## src/rtl/my_sync_fifo.sv

```systemverilog
// Synchronous FIFO with occupancy counter, almost-full/almost-empty flags,
// sticky overflow/underflow errors, synchronous flush and a selectable
// read style (registered read or first-word-fall-through).
module my_sync_fifo #(
  parameter int unsigned MyDataWidth = 8,
  parameter int unsigned MyAddrWidth = 4,
  parameter int unsigned MyAfThr     = 12,
  parameter int unsigned MyAeThr     = 2,
  parameter bit          MyFwft      = 1'b0
) (
  input  logic                   myClk,
  input  logic                   myRst,
  input  logic                   myWreq,
  input  logic [MyDataWidth-1:0] myWdata,
  input  logic                   myRreq,
  output logic [MyDataWidth-1:0] myRdata,
  output logic                   myRvalid,
  input  logic                   myFlush,
  input  logic                   myClrErr,
  output logic                   myWfull,
  output logic                   myRempty,
  output logic                   myAlmostFull,
  output logic                   myAlmostEmpty,
  output logic [MyAddrWidth:0]   myCount,
  output logic                   myOverflow,
  output logic                   myUnderflow
);

  localparam int unsigned Depth = 1 << MyAddrWidth;
  localparam logic [MyAddrWidth:0]   DepthCnt = Depth[MyAddrWidth:0];
  localparam logic [MyAddrWidth:0]   AfCnt    = MyAfThr[MyAddrWidth:0];
  localparam logic [MyAddrWidth:0]   AeCnt    = MyAeThr[MyAddrWidth:0];
  localparam logic [MyAddrWidth-1:0] PtrOne   = {{(MyAddrWidth-1){1'b0}}, 1'b1};
  localparam logic [MyAddrWidth:0]   CntOne   = {{MyAddrWidth{1'b0}}, 1'b1};

  logic [MyDataWidth-1:0] mem_q [Depth];
  logic [MyAddrWidth-1:0] wptr_q, wptr_d, rptr_q, rptr_d;
  logic [MyAddrWidth:0]   count_q, count_d;
  logic                   ovf_q, ovf_d, udf_q, udf_d;
  logic                   wfull_s, rempty_s, wr_acc_s, rd_acc_s, ovf_set_s, udf_set_s;

  // Full/empty are decoded from the counter alone, so pointer equality never matters
  assign wfull_s   = (count_q == DepthCnt);
  assign rempty_s  = (count_q == {(MyAddrWidth+1){1'b0}});
  assign wr_acc_s  = myWreq & ~wfull_s & ~myFlush;
  assign rd_acc_s  = myRreq & ~rempty_s & ~myFlush;
  assign ovf_set_s = myWreq & wfull_s & ~myFlush;
  assign udf_set_s = myRreq & rempty_s & ~myFlush;

  assign myWfull       = wfull_s;
  assign myRempty      = rempty_s;
  assign myAlmostFull  = (count_q >= AfCnt);
  assign myAlmostEmpty = (count_q <= AeCnt);
  assign myCount       = count_q;
  assign myOverflow    = ovf_q;
  assign myUnderflow   = udf_q;

  // Next-state for pointers and occupancy; flush wins over any request
  always_comb begin
    wptr_d  = wptr_q;
    rptr_d  = rptr_q;
    count_d = count_q;
    if (myFlush) begin
      wptr_d  = {MyAddrWidth{1'b0}};
      rptr_d  = {MyAddrWidth{1'b0}};
      count_d = {(MyAddrWidth+1){1'b0}};
    end else begin
      if (wr_acc_s) begin
        wptr_d = wptr_q + PtrOne;
      end else begin
        wptr_d = wptr_q;
      end
      if (rd_acc_s) begin
        rptr_d = rptr_q + PtrOne;
      end else begin
        rptr_d = rptr_q;
      end
      case ({wr_acc_s, rd_acc_s})
        2'b10:   count_d = count_q + CntOne;
        2'b01:   count_d = count_q - CntOne;
        default: count_d = count_q;
      endcase
    end
  end

  // Sticky error flags: a new error in the same cycle beats a clear
  always_comb begin
    ovf_d = ovf_q;
    udf_d = udf_q;
    if (ovf_set_s) begin
      ovf_d = 1'b1;
    end else if (myClrErr) begin
      ovf_d = 1'b0;
    end else begin
      ovf_d = ovf_q;
    end
    if (udf_set_s) begin
      udf_d = 1'b1;
    end else if (myClrErr) begin
      udf_d = 1'b0;
    end else begin
      udf_d = udf_q;
    end
  end

  // Control state registers
  always_ff @(posedge myClk or posedge myRst) begin
    if (myRst) begin
      wptr_q  <= {MyAddrWidth{1'b0}};
      rptr_q  <= {MyAddrWidth{1'b0}};
      count_q <= {(MyAddrWidth+1){1'b0}};
      ovf_q   <= 1'b0;
      udf_q   <= 1'b0;
    end else begin
      wptr_q  <= wptr_d;
      rptr_q  <= rptr_d;
      count_q <= count_d;
      ovf_q   <= ovf_d;
      udf_q   <= udf_d;
    end
  end

  // Storage array; deliberately not reset, stale words stay hidden behind count
  always_ff @(posedge myClk) begin
    if (wr_acc_s) begin
      mem_q[wptr_q] <= myWdata;
    end
  end

  if (MyFwft == 1'b0) begin : g_reg_read
    logic [MyDataWidth-1:0] rdata_q, rdata_d;
    logic                   rvalid_q, rvalid_d;

    // Capture head word on an accepted pop; valid is a one-cycle pulse
    always_comb begin
      rdata_d  = rdata_q;
      rvalid_d = 1'b0;
      if (rd_acc_s) begin
        rdata_d  = mem_q[rptr_q];
        rvalid_d = 1'b1;
      end else begin
        rdata_d  = rdata_q;
        rvalid_d = 1'b0;
      end
    end

    // Registered read-data stage
    always_ff @(posedge myClk or posedge myRst) begin
      if (myRst) begin
        rdata_q  <= {MyDataWidth{1'b0}};
        rvalid_q <= 1'b0;
      end else begin
        rdata_q  <= rdata_d;
        rvalid_q <= rvalid_d;
      end
    end

    assign myRdata  = rdata_q;
    assign myRvalid = rvalid_q;
  end else begin : g_fwft_read
    // Head word falls through; masked to zero while empty so old data never leaks
    assign myRdata  = rempty_s ? {MyDataWidth{1'b0}} : mem_q[rptr_q];
    assign myRvalid = ~rempty_s;
  end

endmodule

```

## config.mk

```make
export PLATFORM = asap7
export DESIGN_NAME = my_sync_fifo
export DESIGN_NICKNAME = d
export VERILOG_FILES = /design/src/rtl/my_sync_fifo.sv
export SDC_FILE = /design/constraint.sdc
export NUM_CORES = 1
export LEC_CHECK = 0
export BUFFER_PORTS_ARGS = -buffer_cell BUFx4_ASAP7_75t_R
export CAP_MARGIN = 20
export CORE_MARGIN = 1
export CORE_UTILIZATION = 60
export CORNER = WC
export CTS_BUF_LIST = BUFx16f_ASAP7_75t_R
export DETAILED_ROUTE_END_ITERATION = 6
export GPL_TIMING_DRIVEN = 0
export PLACE_DENSITY = 0.8
export SETUP_SLACK_MARGIN = 5.0
export SYNTH_ARGS = -nofsm -noshare
export SYNTH_HDL_FRONTEND = slang
export SYNTH_SLANG_ARGS = --single-unit
```

## constraint.sdc

```tcl
# times in ps, capacitances in fF
create_clock -name myClk -period 755 [get_ports myClk]
set_clock_uncertainty 20 [all_clocks]
set_input_delay 151 -clock myClk [delete_from_list [all_inputs] [get_ports myClk]]
set_output_delay 151 -clock myClk [all_outputs]
set_load 0.5 [all_outputs]
```

==> reports/metrics.yaml, run 1 <==
status: "finished clean"
fmax_mhz: 1640
synth.avg_cell_area_um2: 0.131
final.period_utilization_pct: 80.8
r2r_end: "myCount[3]"
area_growth_pct: 13.4
dieArea_um2: 233
regArea_um2: 46.4
hold_buffers: 0
routedLengthm2_um: 811
hold_path_class: "flop to flop"
fp.dieH_um: 15.3
setup_slack_ps: 145
die_w_um: 15.3
min_period_ps: 610
nNetsFinal: 901
netlist_area_um2: 106
initial_utilization_pct: 61.6
stdcell_area_um2: 120
vias: 7664
synthTopCellsByArea: "DFFHQNx1 (35%), AO21x1 (14%), NOR2x1 (9.1%)"
post-cts-setup-buffers: 0
antenna_cells: 0
routed.top_layer: "M5"
wirelength_mm: 2.35
path_class: "flop to flop"
drc: 0
finalNonFillerCells: 994
clk_pin_slew_ps: 17
route.m4.wl_um: 311
drv_slew: 0
hold_path_end: "mem_q[3][5]"
grt_usage_pct: 12.5
setup_tns_ps: 0
cts-root-buf: "BUFx16f"
final_common_cell: "AO21x1"
place_area_um2: 113
h-tree-depth: 4
whs_path_depth: 1
synth-warning-count: 1
dp_hpwl_mm: 1.71
hp-start: "mem_q[3][5]"
fin_util_pct: 69.9
worst_pin_slew_ps: 141
r2r_cells: 9
drtIter0Drc: 174
crit_arrival_ps: 642
cts_sinks: 152
clkLatencyLatePin_ps: 83
reg2reg_slack_ps: 145
start_kind: "flop"
power_uw: 695
synth_xor_area_share_pct: 0.455
r2r_start: "myCount[0]"
wl_per_cell_um: 2.36
cts_buffers: 17
rows: 48
cts_buffer_depth: 2
drive_above_1_share_pct: 27.5
io_buffers: 32
cp.required_ps: 787
synth_seq_cells: 152
maxSlewHeadroom_pct: 56.0
gp_congestion: 0.623
crit_path_end_kind: "flop"
multi_input_comb_area_um2: 50.9
path_max_fanout: 7
power_density_mw_per_mm2: 5800
fillers: 852
hold_slack_ps: 56.6
dp.cells: 962
io_pins: 34
final_cell_mix: "AO21x1 (164), DFFHQNx1 (128), NOR2x1 (110)"
yosysTopAreaCell: "DFFHQNx1"
synth_compound_area_share_pct: 23.5
grt_pass1_vias: 6769
setup_viol: 0
hold_viol: 0
synthSimpleGateAreaFrac_pct: 23.8
netlist.area_leader.share_pct: 35.3
maxCapViolCount: 0
cts.repair.resized: 0
synthAdderAreaFrac_pct: 0.386
ys_seq_area_share_pct: 43.9
dp_slack_ps: 77.4
ir_worst_vdd_uv: 2310
wl_m3_mm: 1.18
grt_pass1_wl_mm: 3.61
synth_comb_area_leader: "simple AND/OR/NAND/NOR gates"
grt_max_degree: 17
power.leakage_nw: 1540
ys_types: 35
via_per_inst: 7.71
synthCells: 809
overflow: 0
ant_nets: 0
drt_pass1_iterations: 4
grt_setup_unrepaired: "no"
cts_tree: "done"
core_region_area_um2: 171
layout make-up:
| type | count | share of cell area [%] |
|---|---|---|
| multi-input cells | 531 | 42.5 |
| repair buffers | 34 | 2.97 |
| tie cells | 24 | 0.876 |
| plain buffers | 73 | 4.98 |
| clock buffers | 18 | 4.82 |
| clock inverters | 14 | 0.864 |
| well taps | 96 | 2.34 |
| flip-flops and latches | 152 | 38.7 |
| inverters | 52 | 1.96 |
cell usage after synthesis (all sizes together):
cell type / instances
AND5: 1
BUF: 73
OR4: 6
DFFHQN: 128
AO221: 17
NOR2: 110
XNOR2: 3
AO32: 3
OA21: 16
OAI22: 8
NAND2: 43
AND4: 24
OR2: 9
AOI21: 1
AO21: 164
INV: 52
FA: 2
AOI211: 1
NOR3: 1
AND3: 15
AO211: 1
AOI22: 8
TIEHI: 1
AND2: 57
DFFASRHQN: 24
OR3: 14
OA211: 18
OAI21: 7
AO22: 2
worst max-delay path, cell delays in order (launching register included):
cell and delay [ps]:
DFFASRHQNx1 114, AND4x1 64, BUFx6f 36, OA211x2 48
NAND2x1 32, FAx1 68, FAx1 68, INVx1 37
AND5x1 65, OR3x1 25
flip-flops by register name, summed over array words and instances, names as in the netlist:
name         flops
myUnderflow      1
myCount          5
rptr_q           4
wptr_q           4
myRdata          8
myRvalid         1
myOverflow       1
mem_q          128
layer usage:
| metal | vias up | track usage, % |
|---|---|---|
| M2 | 4132 | 28.9 |
| M1 | 2853 | - |
| M4 | 57 | 3.57 |
| M7 | - | 0 |
| M6 | 0 | 0 |
| M5 | 0 | 2.34 |
| M3 | 622 | 26.2 |
where the power goes:
part | internal (mW) | total (mW) | switching [mW] | leakage (nW)
clock | 0.133 | 0.216 | 0.0833 | 143
combinational | 0.113 | 0.221 | 0.107 | 931
sequential | 0.235 | 0.258 | 0.0229 | 470
cells by family after synthesis:
logic type	after synthesis
buffers and inverters	125
flip-flops	152
XOR/XNOR	3
AO/OA/AOI/OAI	246
other	1
adder cells (fa/ha/maj)	2
AND/OR/NAND/NOR	280
how the worst max path moves through the flow:
stage	startpoint	to	slack (ps)
6_report	myCount[0]	myCount[3]	145
5_1_grt	myCount[0]	myCount[3]	121
4_1_cts	myCount[0]	myCount[3]	145
3_5_place_dp	myFlush	myCount[3]	77
3_3_place_gp	myFlush	myCount[3]	90
2_1_floorplan	myFlush	myCount[3]	122
Power figures use the tool's default switching activity.
==> run 2: changes to the inputs <==
- clock period: 755 -> 605 ps (I/O delays scaled with it)
==> run 2 against run 1 <==
Against the previous run:
- final area increased by 1.3%
- via count up 0.47%
- final cell count grew 1.1%
- sequential cell count did not move
- first-iteration DRC count is 3.4% higher
- die area is the same
- combinational power up 29%
==> reports/metrics.yaml, run 2 (synthesized netlist as in run 1, its figures left out) <==
status: "finished clean"
reg2reg_slack_ps: 22
drc: 0
grt_setup_unrepaired: "no"
via_per_inst: 7.66
cpPeakStageDelay_ps: 86
dp_hpwl_mm: 1.74
die_w_um: 15.3
fp.dieH_um: 15.3
cts_buffer_depth: 2
hold_slack_ps: 57.0
hold_viol: 0
power_uw: 892
fmax_mhz: 1710
routedLengthm2_um: 810
cts-root-buf: "BUFx16f"
setup_slack_ps: 21.9
stdcell_area_um2: 121
clkLatencyLatePin_ps: 84
grt_pass1_vias: 6913
cts_sinks: 152
setup_viol: 0
fillers: 838
top_register: "mem_q"
grt_usage_pct: 12.8
drt_pass1_iterations: 4
nNetsFinal: 912
overflow: 0
vias: 7700
power_density_mw_per_mm2: 7350
final.period_utilization_pct: 96.4
ir_worst_vdd_uv: 2440
path_cells: "BUFx6f, AND4x1, BUFx6f, OA211x2, NAND2x2, FAx1, FAx1, INVx1, NAND2x1, AO32x1, OR3x1"
hold_buffers: 0
path_class: "flop to flop"
drive_above_1_share_pct: 28.8
finalNonFillerCells: 1005
worst_pin_slew_ps: 153
grt_pass1_wl_mm: 3.67
dp.cells: 962
largest_reg_flops: 128
maxSlewHeadroom_pct: 52.2
core_region_area_um2: 171
hold_path_class: "flop to flop"
antenna_cells: 0
drv_slew: 0
route.m4.wl_um: 313
cts_tree: "done"
wl_per_cell_um: 2.40
maxCapViolCount: 0
drtIter0Drc: 180
wl_m3_mm: 1.23
gp_congestion: 0.620
ant_nets: 0
critPathSlowestCell: "DFFASRHQNx1"
cp_num_buf_inv: 3
crit_arrival_ps: 637
h-tree-depth: 4
wirelength_mm: 2.42
io_buffers: 32
dp_slack_ps: -30.1
clk_pin_slew_ps: 17
start_kind: "flop"
io_pins: 34
dieArea_um2: 233
path_max_fanout: 6
min_period_ps: 583
initial_utilization_pct: 61.6
final_cell_mix: "AO21x1 (164), DFFHQNx1 (128), NOR2x1 (110)"
place_area_um2: 113
final_common_cell: "AO21x1"
power.leakage_nw: 1570
cp.required_ps: 659
area_growth_pct: 14.8
cts_buffers: 17
grt_max_degree: 17
cpLargestDelayFamily: "simple AND/OR/NAND/NOR gates"
crit_path_end_kind: "flop"
rows: 48
-- run 2: worst register-to-register path, stage delays in order (launching register included) --
cell and delay, ps:
DFFASRHQNx1 86, BUFx6f 31, AND4x1 50, BUFx6f 33
OA211x2 48, NAND2x2 24, FAx1 68, FAx1 67
INVx1 36, NAND2x1 18, AO32x1 47, OR3x1 47
-- run 2: path summary, 6_finish.rpt --
check | start | endpoint | cells after the start
setup / recovery | myCount[3] | myCount[3] | 11
hold / removal | mem_q[1][5] | mem_q[1][5] | 1
setup reg to reg | myCount[3] | myCount[3] | 11
hold reg to reg | mem_q[1][5] | mem_q[1][5] | 1
max in group asynchronous | myRst | rptr_q[0] | 4
min in group asynchronous | myRst | myRdata[5] | 2
-- run 2: metrics by stage --
step / TNS [ps] / utilization [%]
global placement: -20.2 / 65.8
floorplan: 0 / -
global route: 0 / 70.8
finish: 0 / 70.8
CTS: 0 / 70.4
detailed placement: -30.3 / 65.9
-- run 2: cell type report --
| class | count | area, um2 | area share, % |
|---|---|---|---|
| tap | 96 | 2.80 | 2.31 |
| multi-input combinational | 531 | 51.0 | 42.0 |
| sequential | 152 | 46.4 | 38.3 |
| timing repair buffer | 45 | 4.37 | 3.60 |
| clock inverter | 13 | 1.33 | 1.09 |
| buffer | 73 | 5.96 | 4.91 |
| tie | 24 | 1.05 | 0.865 |
| clock buffer | 19 | 6.09 | 5.02 |
| inverter | 52 | 2.36 | 1.95 |
-- run 2: repair_timing --
item | 4_1_cts | 5_1_grt
gates resized for setup | 0 | 1
pin swaps | 2 | 3
setup endpoints to repair | 1 | 1
setup buffers | 2 | 9
-- run 2: per-layer routing --
layer / global-route usage, % / part of all wire (%)
M2: 28.9 / 34
M3: 27.2 / 51
M4: 3.49 / 13
M5: 2.66 / 2.6
M6: 0 / 0
M7: 0 / 0
-- run 2: power by group --
part	total [mW]	internal [mW]	switching, mW
Clock	0.284	0.176	0.108
Sequential	0.322	0.293	0.0278
Combinational	0.286	0.148	0.138
Total	0.892	0.617	0.274
==> run 3: changes to the inputs <==
- BUFFER_PORTS_ARGS: -buffer_cell BUFx4_ASAP7_75t_R -> unset
- DONT_BUFFER_PORTS: unset -> 1
- PLACE_DENSITY: 0.8 -> 0.78
==> run 3 against run 2 <==
Against the previous run:
- combinational power fell by 10%
- largest cell class unchanged
- sequential share of layout area is 0.55 points higher
- fmax shrank 0.91%
- final cell count down 3.3%
- worst setup slack worse by 5.3 ps
- total power decreased by 0.89%
- non-clock buffer count shrank 33
- register-to-register slack got worse by 5 ps
- count of clock-buffer cells in the layout rose by 1
==> reports/metrics.yaml, run 3 (synthesized netlist as in run 1, its figures left out) <==
status: "finished clean"
cts-root-buf: "BUFx16f"
antenna_cells: 0
dieArea_um2: 233
h-tree-depth: 4
initial_utilization_pct: 61.6
fp.dieH_um: 15.3
worst_pin_slew_ps: 151
setup_viol: 0
dp_hpwl_mm: 1.72
drv_slew: 0
path_max_fanout: 7
rows: 48
via_per_inst: 7.84
area_growth_pct: 13.2
cp.required_ps: 639
nNetsFinal: 879
grt_max_degree: 17
final_common_cell: "AO21x1"
top_register: "mem_q"
power_density_mw_per_mm2: 7390
path_class: "flop to flop"
drt_pass1_iterations: 4
drive_above_1_share_pct: 26.3
power.leakage_nw: 1510
grt_pass1_vias: 6863
crit_path_end_kind: "flop"
final.period_utilization_pct: 97.3
cts_sinks: 152
setup_slack_ps: 16.5
io_buffers: 0
crit_arrival_ps: 622
wirelength_mm: 2.44
hold_viol: 0
ir_worst_vdd_uv: 2750
die_w_um: 15.3
cts_buffer_depth: 2
vias: 7616
hold_buffers: 0
clk_pin_slew_ps: 18
place_area_um2: 110
min_period_ps: 588
multi_input_comb_area_um2: 51.0
dp_slack_ps: -28.0
overflow: 0
grt_setup_unrepaired: "no"
cts_buffers: 17
regArea_um2: 46.4
gp_congestion: 0.628
drtIter0Drc: 233
grt_usage_pct: 12.9
hold_slack_ps: 13.5
start_kind: "flop"
drc: 0
maxCapViolCount: 0
io_pins: 34
wl_per_cell_um: 2.51
stdcell_area_um2: 120
ant_nets: 0
cts_tree: "done"
largest_reg_flops: 128
power_uw: 884
grt_pass1_wl_mm: 3.67
hold_path_class: "input port to asynchronous set/reset pin"
final_cell_mix: "AO21x1 (164), DFFHQNx1 (128), NOR2x1 (110)"
core_region_area_um2: 171
fmax_mhz: 1700
maxSlewHeadroom_pct: 52.9
fillers: 813
clkLatencyLatePin_ps: 86
[run 3: changes by cell type in the layout (fill, tap and decap cells not counted), sizes merged]
| cell | previous run | this run |
|---|---|---|
| BUF | 137 | 105 |
| CKINVDC | 1 | 6 |
| INV | 64 | 58 |
[run 3: metal layers]
metal / global-route usage, % / vias to the layer above / share of wire (%) / wire, um
M5: 3.31 / 2 / 3.4 / 82
M6: 0 / 0 / 0.082 / 2
M7: 0 / - / 0 / 0
M1: - / 2809 / - / -
M3: 25.9 / 612 / 49 / 1190
M2: 29.1 / 4114 / 34 / 817
M4: 4.95 / 79 / 14 / 343
[run 3: critical path, stage by stage, from the launching register on]
cell         delay (ps)
DFFASRHQNx1          91
BUFx6f               34
AND4x1               30
BUFx6f               35
OA211x2              58
NAND2x2              32
FAx1                 56
BUFx3                45
INVx1                12
AND3x1               40
AND3x1               39
AO21x1               25
AO221x1              40
[run 3: path summary, 6_finish.rpt]
path	cells past startpoint	slack (ps)	from	endpoint
setup / recovery	12	17	myCount[3]	myCount[4]
hold reg to reg	1	57	mem_q[1][3]	mem_q[1][3]
hold / removal	1	13	myRst	myRdata[5]
max in group asynchronous	3	422	myRst	myRdata[1]
min in group myClk	1	24	myWdata[7]	mem_q[0][7]
setup reg to reg	12	17	myCount[3]	myCount[4]
[run 3: where the power goes]
group	switching, mW	internal (mW)	total [mW]
logic	0.131	0.124	0.256
registers	0.0284	0.293	0.322
clock network	0.118	0.188	0.307
total	0.278	0.605	0.884
[run 3: repair_timing]
action	4_1_cts	5_1_grt
resized for setup	0	1
endpoints found under the setup margin	1	1
gates cloned	0	0
pin swaps	1	3
setup buffers	1	9
[run 3: metrics by stage]
step / utilization [%] / TNS [ps] / cells
global route: 69.8 / 0 / 972
detailed placement: 64.0 / -28.0 / 930
global placement: 63.9 / -18.7 / 928
finish: 69.8 / 0 / 972
CTS: 69.3 / 0 / 963
floorplan: - / 0 / 832
[run 3: final cells by class]
type | count | area share, %
multi-input cells | 531 | 42.6
flip-flops and latches | 152 | 38.8
clock buffers | 20 | 5.36
plain buffers | 73 | 4.98
well taps | 96 | 2.34
clock inverters | 12 | 2.18
inverters | 52 | 1.97
repair buffers | 12 | 0.878
tie cells | 24 | 0.878
